[config.mk]
export PLATFORM = ihp-sg13g2
export DESIGN_NAME = cv32e40p_ft_block_monitor
export DESIGN_NICKNAME = d
export VERILOG_FILES = /design/src/rtl/ft_pkg.sv /design/src/rtl/cv32e40p_ft_err_counter.sv /design/src/rtl/cv32e40p_ft_block_monitor.sv
export SDC_FILE = /design/constraint.sdc
export NUM_CORES = 1
export LEC_CHECK = 0
export ABC_CLOCK_PERIOD_IN_PS = 1200
export BUFFER_PORTS_ARGS = -buffer_cell sg13g2_buf_2
export CAP_MARGIN = 20
export CORE_MARGIN = 20
export CORE_UTILIZATION = 48
export CTS_BUF_LIST = sg13g2_buf_2 sg13g2_buf_4 sg13g2_buf_8
export CTS_CLUSTER_SIZE = 8
export DETAILED_ROUTE_END_ITERATION = 7
export PLACE_DENSITY = 0.71
export SLEW_MARGIN = 30
export SYNTH_ARGS = -nofsm -noshare
export SYNTH_HDL_FRONTEND = slang
export SYNTH_SLANG_ARGS = --single-unit
[constraint.sdc]
create_clock -name clk -period 1.2 [get_ports clk]
set_input_delay 0.12 -clock clk [delete_from_list [all_inputs] [get_ports clk]]
set_output_delay 0.12 -clock clk [all_outputs]
set_load 0.01 [all_outputs]
[src/rtl/ft_pkg.sv]
// ---------------------------------------------------------------------------
// ft_pkg
// Shared types and default constants for the fault-tolerant block monitor.
// Holds the per-replica health state enum, the default values for the
// monitor parameters, and a small population-count helper used by the
// arbitration logic.
// ---------------------------------------------------------------------------
package ft_pkg;

    // Health of one voter replica, as tracked by its error counter.
    typedef enum logic [1:0] {
        FT_OK      = 2'd0,
        FT_SUSPECT = 2'd1,
        FT_BROKEN  = 2'd2
    } ft_blk_state_e;

    localparam int unsigned FT_ERR_THRESH_DEF   = 4;
    localparam int unsigned FT_CNT_W_DEF        = 8;
    localparam int unsigned FT_DECAY_PERIOD_DEF = 256;

    // Number of set bits in a three-replica flag vector.
    function automatic logic [1:0] ft_popcount3(input logic [2:0] flags);
        return {1'b0, flags[0]} + {1'b0, flags[1]} + {1'b0, flags[2]};
    endfunction

endpackage

[src/rtl/cv32e40p_ft_err_counter.sv]
// ---------------------------------------------------------------------------
// cv32e40p_ft_err_counter
// Error counter and health FSM for a single voter replica.
//
// Ports:
//   clk          - clock, rising edge
//   rst_n        - asynchronous active-low reset
//   clear_i      - synchronous clear back to FT_OK with a zero count
//   err_i        - a valid mismatch sample flagged this replica
//   decay_i      - decay tick; a suspect replica's count drops by one
//   grant_i      - arbiter allows this replica to become FT_BROKEN now
//   state_o      - current health state
//   cnt_o        - current error count (saturating)
//   thresh_hit_o - this cycle's counted error brings the count to threshold
// ---------------------------------------------------------------------------
module cv32e40p_ft_err_counter
    import ft_pkg::*;
#(
    parameter int unsigned ERR_THRESH = FT_ERR_THRESH_DEF,
    parameter int unsigned CNT_W      = FT_CNT_W_DEF
) (
    input  logic             clk,
    input  logic             rst_n,
    input  logic             clear_i,
    input  logic             err_i,
    input  logic             decay_i,
    input  logic             grant_i,
    output ft_blk_state_e    state_o,
    output logic [CNT_W-1:0] cnt_o,
    output logic             thresh_hit_o
);

    localparam logic [CNT_W-1:0] CntMax = {CNT_W{1'b1}};

    ft_blk_state_e    state_q;
    logic [CNT_W-1:0] cnt_q;
    logic [CNT_W-1:0] cnt_inc;
    logic             count_en;

    // A broken replica is frozen, so its errors are simply not counted.
    // The incremented value saturates so the counter never wraps to zero.
    assign count_en     = err_i && (state_q != FT_BROKEN);
    assign cnt_inc      = (cnt_q == CntMax) ? cnt_q : cnt_q + CNT_W'(1);
    assign thresh_hit_o = count_en && (32'(cnt_inc) >= ERR_THRESH);

    // Health FSM and counter. Clear beats everything else. A counted error
    // takes priority over a decay tick, which is how a same-cycle error
    // cancels the decrement. The break itself is only taken when the top
    // level grants it, since at most one replica may be declared broken.
    always_ff @(posedge clk or negedge rst_n) begin
        if (!rst_n) begin
            state_q <= FT_OK;
            cnt_q   <= '0;
        end else if (clear_i) begin
            state_q <= FT_OK;
            cnt_q   <= '0;
        end else begin
            case (state_q)
                FT_OK: begin
                    if (count_en) begin
                        cnt_q   <= cnt_inc;
                        state_q <= grant_i ? FT_BROKEN : FT_SUSPECT;
                    end
                end
                FT_SUSPECT: begin
                    if (count_en) begin
                        cnt_q <= cnt_inc;
                        if (grant_i) begin
                            state_q <= FT_BROKEN;
                        end
                    end else if (decay_i) begin
                        cnt_q <= cnt_q - CNT_W'(1);
                        if (cnt_q == CNT_W'(1)) begin
                            state_q <= FT_OK;
                        end
                    end
                end
                FT_BROKEN: begin
                    state_q <= FT_BROKEN;
                end
                default: begin
                    state_q <= FT_OK;
                    cnt_q   <= '0;
                end
            endcase
        end
    end

    assign state_o = state_q;
    assign cnt_o   = cnt_q;

endmodule

[src/rtl/cv32e40p_ft_block_monitor.sv]
// ---------------------------------------------------------------------------
// cv32e40p_ft_block_monitor
// Watches the per-replica mismatch flags of a triple-redundant voter,
// counts errors per replica and declares at most one replica broken.
// The broken mask is fed back to the voter so it can ignore that replica.
//
// Ports:
//   clk            - clock, rising edge
//   rst_n          - asynchronous active-low reset
//   valid_i        - voter result sample valid this cycle
//   block_err_i    - per-replica mismatch flags from the voter
//   err_detected_i - voter detected a mismatch
//   err_corrected_i- voter corrected the mismatch
//   clear_i        - synchronous clear of all monitor state
//   broken_block_o - registered one-hot (or zero) broken-replica mask
//   err_cnt_o      - per-replica error counts
//   irq_o          - one-cycle pulse when a replica is newly broken
//   fatal_o        - sticky unrecoverable condition
//
// Build option: define CV32E40P_FT_DECAY_EN to enable the decay timer that
// slowly forgives errors on suspect replicas. Without it counts only grow.
// ---------------------------------------------------------------------------
module cv32e40p_ft_block_monitor
    import ft_pkg::*;
#(
    parameter int unsigned ERR_THRESH   = FT_ERR_THRESH_DEF,
    parameter int unsigned CNT_W        = FT_CNT_W_DEF,
    parameter int unsigned DECAY_PERIOD = FT_DECAY_PERIOD_DEF
) (
    input  logic                  clk,
    input  logic                  rst_n,
    input  logic                  valid_i,
    input  logic [2:0]            block_err_i,
    input  logic                  err_detected_i,
    input  logic                  err_corrected_i,
    input  logic                  clear_i,
    output logic [2:0]            broken_block_o,
    output logic [2:0][CNT_W-1:0] err_cnt_o,
    output logic                  irq_o,
    output logic                  fatal_o
);

    if (ERR_THRESH < 1) begin : g_bad_thresh
        $error("ERR_THRESH must be at least 1");
    end
    if (DECAY_PERIOD < 2) begin : g_bad_period
        $error("DECAY_PERIOD must be at least 2");
    end

    ft_blk_state_e blk_state [3];
    logic [2:0]    sample_err;
    logic [2:0]    thresh_hit;
    logic [2:0]    grant;
    logic          conflict;
    logic          uncorrected;
    logic          decay_tick;
    logic          irq_q;
    logic          fatal_q;

    assign sample_err  = valid_i ? block_err_i : 3'b000;
    assign uncorrected = valid_i && err_detected_i && !err_corrected_i;

    for (genvar i = 0; i < 3; i++) begin : g_replica
        cv32e40p_ft_err_counter #(
            .ERR_THRESH (ERR_THRESH),
            .CNT_W      (CNT_W)
        ) u_err_counter (
            .clk          (clk),
            .rst_n        (rst_n),
            .clear_i      (clear_i),
            .err_i        (sample_err[i]),
            .decay_i      (decay_tick),
            .grant_i      (grant[i]),
            .state_o      (blk_state[i]),
            .cnt_o        (err_cnt_o[i]),
            .thresh_hit_o (thresh_hit[i])
        );

        assign broken_block_o[i] = (blk_state[i] == FT_BROKEN);
    end

    // Break arbitration. A single replica reaching threshold while nothing
    // is broken yet gets granted. A second broken replica, or two reaching
    // threshold together, means the voter can no longer out-vote the fault,
    // so nothing is granted and the condition is escalated to fatal.
    always_comb begin
        grant    = 3'b000;
        conflict = 1'b0;
        if (thresh_hit != 3'b000) begin
            if ((broken_block_o != 3'b000) || (ft_popcount3(thresh_hit) > 2'd1)) begin
                conflict = 1'b1;
            end else begin
                grant = thresh_hit;
            end
        end
    end

    // Interrupt pulse and sticky fatal flag. The interrupt fires once, in
    // the same cycle the broken mask first shows the new replica. Fatal
    // collects both arbitration conflicts and uncorrectable voter errors.
    always_ff @(posedge clk or negedge rst_n) begin
        if (!rst_n) begin
            irq_q   <= 1'b0;
            fatal_q <= 1'b0;
        end else if (clear_i) begin
            irq_q   <= 1'b0;
            fatal_q <= 1'b0;
        end else begin
            irq_q   <= (grant != 3'b000);
            fatal_q <= fatal_q || conflict || uncorrected;
        end
    end

    assign irq_o   = irq_q;
    assign fatal_o = fatal_q;

`ifdef CV32E40P_FT_DECAY_EN
    localparam int unsigned TmrW = (DECAY_PERIOD > 2) ? $clog2(DECAY_PERIOD) : 1;

    logic [TmrW-1:0] decay_tmr_q;

    assign decay_tick = (decay_tmr_q == TmrW'(DECAY_PERIOD - 1));

    // Free-running decay timer; each wrap forgives one error on every
    // suspect replica. Clear restarts it so the period is measured afresh.
    always_ff @(posedge clk or negedge rst_n) begin
        if (!rst_n) begin
            decay_tmr_q <= '0;
        end else if (clear_i || decay_tick) begin
            decay_tmr_q <= '0;
        end else begin
            decay_tmr_q <= decay_tmr_q + TmrW'(1);
        end
    end
`else
    assign decay_tick = 1'b0;
`endif

endmodule

==> reports/metrics.csv, run 1 <==
metric;value;unit
antenna_found_initial;0;
viasPerCell;6.026;
taps;0;
maxCapViolations;0;
postSynthNetCount;244;
timing.final.setup_violations;0;
fin_ws;0.08041;ns
dieHeight;124.2;microns
hold_path.class;in2reg;
clockRootBuffer;buf_4;
p_leak;0.1817;uW
areaGrowthSynthToFinish;19.88;%
synth_comb_area_leader;simple AND/OR/NAND/NOR gates;
cts_hold_buf;0;
drv_fanout;0;
cts_buffers;9;
insertion_delay;0.22;ns
synth_xor_area_frac;0.004265;
endpoint_kind;flip-flop;
dp_hpwl;5118;microns
core.rowCount;21;
netlist.area_leader.share;0.4606;
pin_count;38;
vias;1838;
ys_types;28;
final_common_cell;buf_2;
metal3_usage;0.1005;
fp.dieW;124.2;microns
grt_usage;0.06192;
fillers;360;
tightest_slew;0.3058;ns
die_area;15430;sq um
drt_wl_total;6621;microns
fin_area;4081;sq um
grt_max_degree;9;
rsz0062_at_grt;false;
place.gp.congestion;0.5026;
yosys_warnings;1;
start_kind;flip-flop;
drt-pass1-iter-count;4;
crit_type;reg2reg;
status;finished clean;
muxShareOfSynthArea;0;
ir_drop;0.003550;V
layout_common_cells;buf_2, o21ai_1, dfrbpq_1;
cts.clk_slew.worst_paths;0.04;ns
yosys.area.top_type;dfrbpq_1;
final_max_slew_viol_count;0;
drc;0;
final_hold_viol_count;0;
drtIter0Drc;41;
top_usage_layer;Metal2;
io_buffers;37;
overflow;0;
synthSimpleGateAreaFrac;0.2841;
antennaDiodeCount;0;
fp.coreArea;6668;sq um
clockBufferDepth;2;
required;1.29;ns
ant_nets;0;
synth-compound-area-share;0.2015;
dpl_cell_area;3894;sq um
gr-usage-metal2;0.1537;
layout.nets;316;
timing.fmax;0.8932;GHz
rrSetupSlack;0.08;ns
start_util;0.5105;
crit_fanout;6;
finClkSkew;0.004021;ns
tns;0;ns
cts_tree;built;
period_needed;1.120;ns
grt_pass1_wl;10790;microns
yosysSeqAreaShare;0.4606;
cts_num_sinks;32;
synth_cells;235;
arrival;1.21;ns
ys_ff_latch;32;
synth_area_leaders;dfrbpq_1, o21ai_1, a21oi_1;
drive_above_1_share;0.1902;
cts_max_level;3;
slew_headroom;0.8780;
syn_area;3404;sq um
period_share;0.9330;
wl_per_cell;21.71;microns
gr-usage-metal4;0;
powerDensity;516.4;nW/um^2
pre_cts_slack;0.003667;ns
syn-mean-instance-area;14.48;sq um
grt_pass1_vias;1856;
[flip-flops by register name, indices dropped and copies added (netlist names)]
signal / cells
fatal_o: 1
irq_o: 1
g_replica.u_err_counter.cnt_o: 24
g_replica.u_err_counter.state_o: 6
[stage by stage]
stage | util | cells | hold WS, ns | power [uW]
after floorplan | - | 235 | 0.2170 | 1555
after global placement | 0.5839 | 294 | 0.2958 | 1610
after global routing | 0.6120 | 305 | 0.07511 | 2179
final | 0.6120 | 305 | 0.08471 | 2107
after CTS | 0.6052 | 303 | 0.08108 | 2121
after detailed placement | 0.5839 | 294 | 0.2976 | 1611
[area by class of cell]
cell class,instances,area (sq um),area share
inverters,22,119.8,0.02935
multi-input cells,175,1693,0.4149
repair buffers,67,569.7,0.1396
clock buffers,9,130.6,0.03201
flip-flops and latches,32,1568,0.3842
[path summary, 6_finish.rpt]
path	from	to	depth (start not counted)
min in group asynchronous	rst_n	g_replica[0].u_err_counter.state_o[1]	1
worst min-delay path	clear_i	g_replica[2].u_err_counter.cnt_o[7]	2
worst max register to register	g_replica[0].u_err_counter.cnt_o[3]	g_replica[0].u_err_counter.cnt_o[4]	6
max in group asynchronous	rst_n	g_replica[1].u_err_counter.cnt_o[7]	2
worst max-delay path	g_replica[0].u_err_counter.cnt_o[3]	g_replica[0].u_err_counter.cnt_o[4]	6
worst min register to register	g_replica[1].u_err_counter.state_o[0]	g_replica[1].u_err_counter.state_o[0]	2
[cells in the mapped netlist]
library cell,number
o21ai_1,36
dfrbpq_1,32
a21oi_1,27
nor2_1,26
inv_1,22
nand2_1,21
nand2b_1,7
nand3_1,7
and2_1,6
nand4_1,6
nor2b_1,5
nor4_1,5
and3_1,4
and4_1,4
a21o_1,3
a22oi_1,3
buf_1,3
buf_2,3
nor4_2,3
a221oi_1,2
nor3_1,2
nor3_2,2
a21oi_2,1
and4_2,1
nand3b_1,1
nor2b_2,1
or3_1,1
xnor2_1,1
[critical path: stages (launching register included)]
cell,delay (ns)
dfrbpq_1,0.22
and4_2,0.23
nand3_1,0.15
nor3_2,0.15
buf_8,0.11
a21oi_1,0.03
o21ai_1,0.09
[report_power, final]
part | switching [uW] | internal, uW
logic | 76.9 | 45.1
registers | 11.0 | 1460
clock network | 238 | 273
total | 326 | 1780
[kinds of logic after synthesis]
group / count (synthesis)
AOI/OAI and AO/OA: 72
xor gates and xnor gates: 1
buffers and inverters: 28
DFF: 32
and+or+nand+nor: 102
[metal layers]
layer   wire (microns)  vias up
Metal1               -      993
Metal4              70        0
Metal5               0        -
Metal2            3460      822
Metal3            3090       23
[repair_timing]
item                                    4_1_cts  5_1_grt
resized for setup                             1        2
setup buffers                                 0        2
pin swaps                                     0        2
endpoints found under the setup margin        1        4
(Power assumes the default switching activity.)
==> run 2: changes to the inputs <==
Settings changed: ABC_CLOCK_PERIOD_IN_PS 1200 to 1100.
Clock period 1.2 ns to 1.1 ns, I/O delays scaled along.
==> reports/metrics.csv, run 2 (synthesis results as in run 1) <==
metric;value;unit
layout.nets;335;
period_share;0.9664;
gr-usage-metal4;0;
dpl_cell_area;4035;sq um
grt_max_degree;9;
ir_drop;0.003043;V
final_hold_viol_count;0;
drt_wl_total;7093;microns
fin_area;4251;sq um
clockRootBuffer;buf_4;
fp.dieW;124.2;microns
insertion_delay;0.22;ns
p_switching;368.6;uW
required;1.18;ns
cts_num_sinks;32;
switching_share;0.1590;
status;finished clean;
fp.coreArea;6668;sq um
cts_buffers;9;
ant_nets;0;
antennaDiodeCount;0;
endpoint_kind;flip-flop;
finClkSkew;0.004664;ns
top_usage_layer;Metal2;
viasPerCell;5.951;
slew_headroom;0.8688;
grt_pass1_wl;11160;microns
crit_fanout;4;
grt_usage;0.06401;
combinationalPowerShare;0.063;
finalNonFillerCells;324;
timing.final.setup_violations;0;
drt-pass1-iter-count;4;
pin_count;38;
overflow;0;
cts_hold_buf;0;
hold_path.class;in2reg;
dieHeight;124.2;microns
drive_above_1_share;0.2160;
final_common_cell;buf_1;
die_area;15430;sq um
dp.cells;313;
gr-usage-metal2;0.1497;
dr_wl_metal4;58;microns
p_leak;0.1698;uW
crit_type;reg2reg;
final_max_slew_viol_count;0;
routed-wl-metal3;3370;microns
rrSetupSlack;0.04;ns
metal3_usage;0.1108;
dp_hpwl;5475;microns
powerDensity;545.5;nW/um^2
cts.clk_slew.worst_paths;0.04;ns
drv_fanout;0;
drtIter0Drc;81;
taps;0;
cts_max_level;3;
place.gp.congestion;0.5042;
start_util;0.5105;
clockBufferDepth;2;
vias;1928;
period_needed;1.063;ns
antenna_found_initial;0;
clkPwrFrac;0.244;
post-route-util;0.6376;
io_buffers;37;
wirelength_metal2;3663;microns
areaGrowthSynthToFinish;24.89;%
start_kind;flip-flop;
arrival;1.14;ns
core.rowCount;21;
grt_pass1_vias;1879;
timing.fmax;0.9407;GHz
drc;0;
p_int;1950;uW
seqPwrFrac;0.693;
largest_register_ffs;24;
tns;0;ns
wl_per_cell;21.89;microns
maxCapViolations;0;
cts_tree;built;
layout_common_cells;buf_1, buf_2, o21ai_1;
tightest_slew;0.3289;ns
-- run 2: through the flow --
step                      setup WS, ns  total power (uW)  hold slack, ns
after floorplan                0.05753              1697          0.2070
after global placement         0.05349              1763          0.2835
after global routing          -0.01658              2391         0.05892
after CTS                    -0.006669              2323         0.07049
final                          0.03693              2319         0.07770
after detailed placement      -0.01148              1765          0.2878
-- run 2: power groups by stage --
stage	logic, uW	clock network, uW	registers (uW)
floorplan	67.7	0	1630
global placement	141	0	1620
detailed placement	143	0	1620
CTS	144	575	1600
global route	163	622	1610
finish	147	566	1610
-- run 2: final timing paths --
| check | startpoint | to | depth (start not counted) |
|---|---|---|---|
| max | g_replica[1].u_err_counter.cnt_o[3] | g_replica[1].u_err_counter.state_o[0] | 6 |
| min | clear_i | g_replica[2].u_err_counter.cnt_o[7] | 2 |
| max reg2reg | g_replica[1].u_err_counter.cnt_o[3] | g_replica[1].u_err_counter.state_o[0] | 6 |
| min reg2reg | g_replica[2].u_err_counter.state_o[1] | g_replica[2].u_err_counter.state_o[0] | 1 |
| max in group asynchronous | rst_n | g_replica[1].u_err_counter.cnt_o[1] | 2 |
| min in group asynchronous | rst_n | g_replica[0].u_err_counter.cnt_o[7] | 1 |
-- run 2: critical path, cell delays in order, from the launching register on --
cell and delay (ns):
dfrbpq_2 0.20, nor4_2 0.15, nand3_1 0.13, and4_1 0.13
buf_1 0.09, and3_1 0.09, nor4_1 0.12
-- run 2: metal layers --
layer / part of all wire / vias to the layer above
Metal1: - / 1027
Metal2: 0.52 / 881
Metal3: 0.48 / 20
Metal4: 0.0082 / 0
Metal5: 0 / -
-- run 2: layout make-up --
cell class / instances / area (sq um)
inverters: 22 / 119.8
flip-flops and latches: 32 / 1575
repair buffers: 86 / 711.2
fillers: 367 / 2417
multi-input cells: 175 / 1715
clock buffers: 9 / 130.6
-- run 2: what timing repair did --
item	CTS	global route
gates resized for setup	1	12
endpoints found under the setup margin	1	19
setup buffers	0	2
pin swaps	0	8
==> run 3: changes to the inputs <==
Settings changed: REMOVE_ABC_BUFFERS from default to 1.
==> reports/metrics.csv, run 3 (synthesis results as in run 1) <==
metric;value;unit
path_depth;6;
p_leak;0.1686;uW
place.gp.congestion;0.4866;
core.rowCount;21;
dieHeight;124.2;microns
drt_wl_total;7131;microns
grt_pass1_wl;11690;microns
rr_worst_depth;6;
antennaDiodeCount;0;
antenna_found_initial;0;
pin_count;38;
hold_path.class;in2reg;
clockBufferDepth;2;
crit_fanout;6;
period_share;0.9567;
die_area;15430;sq um
cts.clk_slew.worst_paths;0.04;ns
start_kind;flip-flop;
fp.dieW;124.2;microns
drtIter0Drc;73;
critPathMaxStageDelay;0.20;ns
final_common_cell;buf_1;
layout.nets;345;
cts_buffers;9;
grt_max_degree;9;
drv_fanout;0;
drive_above_1_share;0.2096;
start_util;0.5105;
areaGrowthSynthToFinish;27.03;%
clockRootBuffer;buf_4;
maxCapViolations;0;
crit_type;reg2reg;
dp_hpwl;5696;microns
required;1.18;ns
ir_drop;0.007702;V
timing.final.setup_violations;0;
timing.fmax;0.9502;GHz
vias;1966;
final_hold_viol_count;0;
crit_top_cell;nand4_1;
io_buffers;37;
period_needed;1.052;ns
fin_ws;0.04762;ns
insertion_delay;0.22;ns
dp.cells;320;
crit_slowest_cell;dfrbpq_2;
worst_hold_path.num_cells;2;
grt_pass1_vias;2018;
powerDensity;534.6;nW/um^2
fp.coreArea;6668;sq um
largest_register_ffs;24;
tightest_slew;0.2701;ns
grt_usage;0.06532;
cp_num_buf_inv;1;
finClkSkew;0.007167;ns
endpoint_kind;flip-flop;
final_max_slew_viol_count;0;
cts_tree;built;
overflow;0;
wl_per_cell;21.35;microns
ant_nets;0;
status;finished clean;
layout_common_cells;buf_1, buf_2, o21ai_1;
cts_max_level;3;
viasPerCell;5.886;
drc;0;
cts_num_sinks;32;
taps;0;
fillers;344;
path_delay_family;simple AND/OR/NAND/NOR gates;
drt-pass1-iter-count;4;
cp_cell_sequence;nor4_2 -> nand4_1 -> buf_2 -> a21oi_2 -> nand4_1 -> a21oi_1;
pre_cts_slack;0.002343;ns
arrival;1.14;ns
slew_headroom;0.8923;
finalNonFillerCells;334;
[run 3: worst register-to-register path: cells and delay by family, from the launching register on]
| kind | cells | stage delay [ns] |
|---|---|---|
| AND/OR/NAND/NOR | 3 | 0.39 |
| buffers and inverters | 1 | 0.12 |
| AO/OA/AOI/OAI | 2 | 0.22 |
| flip-flops | 1 | 0.20 |
[run 3: report_power, final]
part	internal (uW)	total, uW	switching (uW)
combinational	56.4	147	90.5
sequential	1600	1610	9.71
clock	298	559	260
total	1950	2310	360
[run 3: worst paths after layout]
check | slack (ns) | start | to
setup / recovery | 0.05 | g_replica[0].u_err_counter.cnt_o[3] | g_replica[1].u_err_counter.state_o[1]
hold / removal | 0.09 | clear_i | g_replica[2].u_err_counter.cnt_o[7]
setup reg to reg | 0.05 | g_replica[0].u_err_counter.cnt_o[3] | g_replica[1].u_err_counter.state_o[1]
hold reg to reg | 0.32 | g_replica[1].u_err_counter.state_o[0] | g_replica[1].u_err_counter.state_o[0]
max in group asynchronous | 0.70 | rst_n | g_replica[0].u_err_counter.cnt_o[7]
min in group asynchronous | 0.11 | rst_n | g_replica[2].u_err_counter.cnt_o[7]
[run 3: cell type report]
class | instances | area, sq um | area share
clock buffers | 9 | 130.6 | 0.03021
inverters | 22 | 119.8 | 0.02770
multi-input cells | 175 | 1702 | 0.3936
flip-flops and latches | 32 | 1573 | 0.3638
repair buffers | 96 | 798.3 | 0.1846
[run 3: routing by layer]
metal | global-route usage | vias up | wire length, microns
Metal4 | 0 | 0 | 125
Metal1 | - | 1050 | -
Metal3 | 0.1097 | 25 | 3310
Metal2 | 0.1573 | 891 | 3694
Metal5 | 0 | - | 0
[run 3: through the flow]
step | hold WS [ns] | setup TNS (ns) | utilization | area [sq um] | total power (uW)
floorplan | 0.1627 | 0 | - | 3355 | 1689
global placement | 0.2924 | 0 | 0.6144 | 4097 | 1765
detailed placement | 0.3044 | 0 | 0.6144 | 4097 | 1768
CTS | 0.08296 | 0 | 0.6356 | 4238 | 2324
global route | 0.08687 | -0.02557 | 0.6484 | 4324 | 2393
finish | 0.09207 | 0 | 0.6484 | 4324 | 2311
[run 3: what timing repair did]
item | in CTS | in global routing
resized for setup | 1 | 8
setup buffers | 0 | 5
hold buffers | 0 | 0
setup endpoints to repair | 2 | 18
pin swaps | 2 | 12
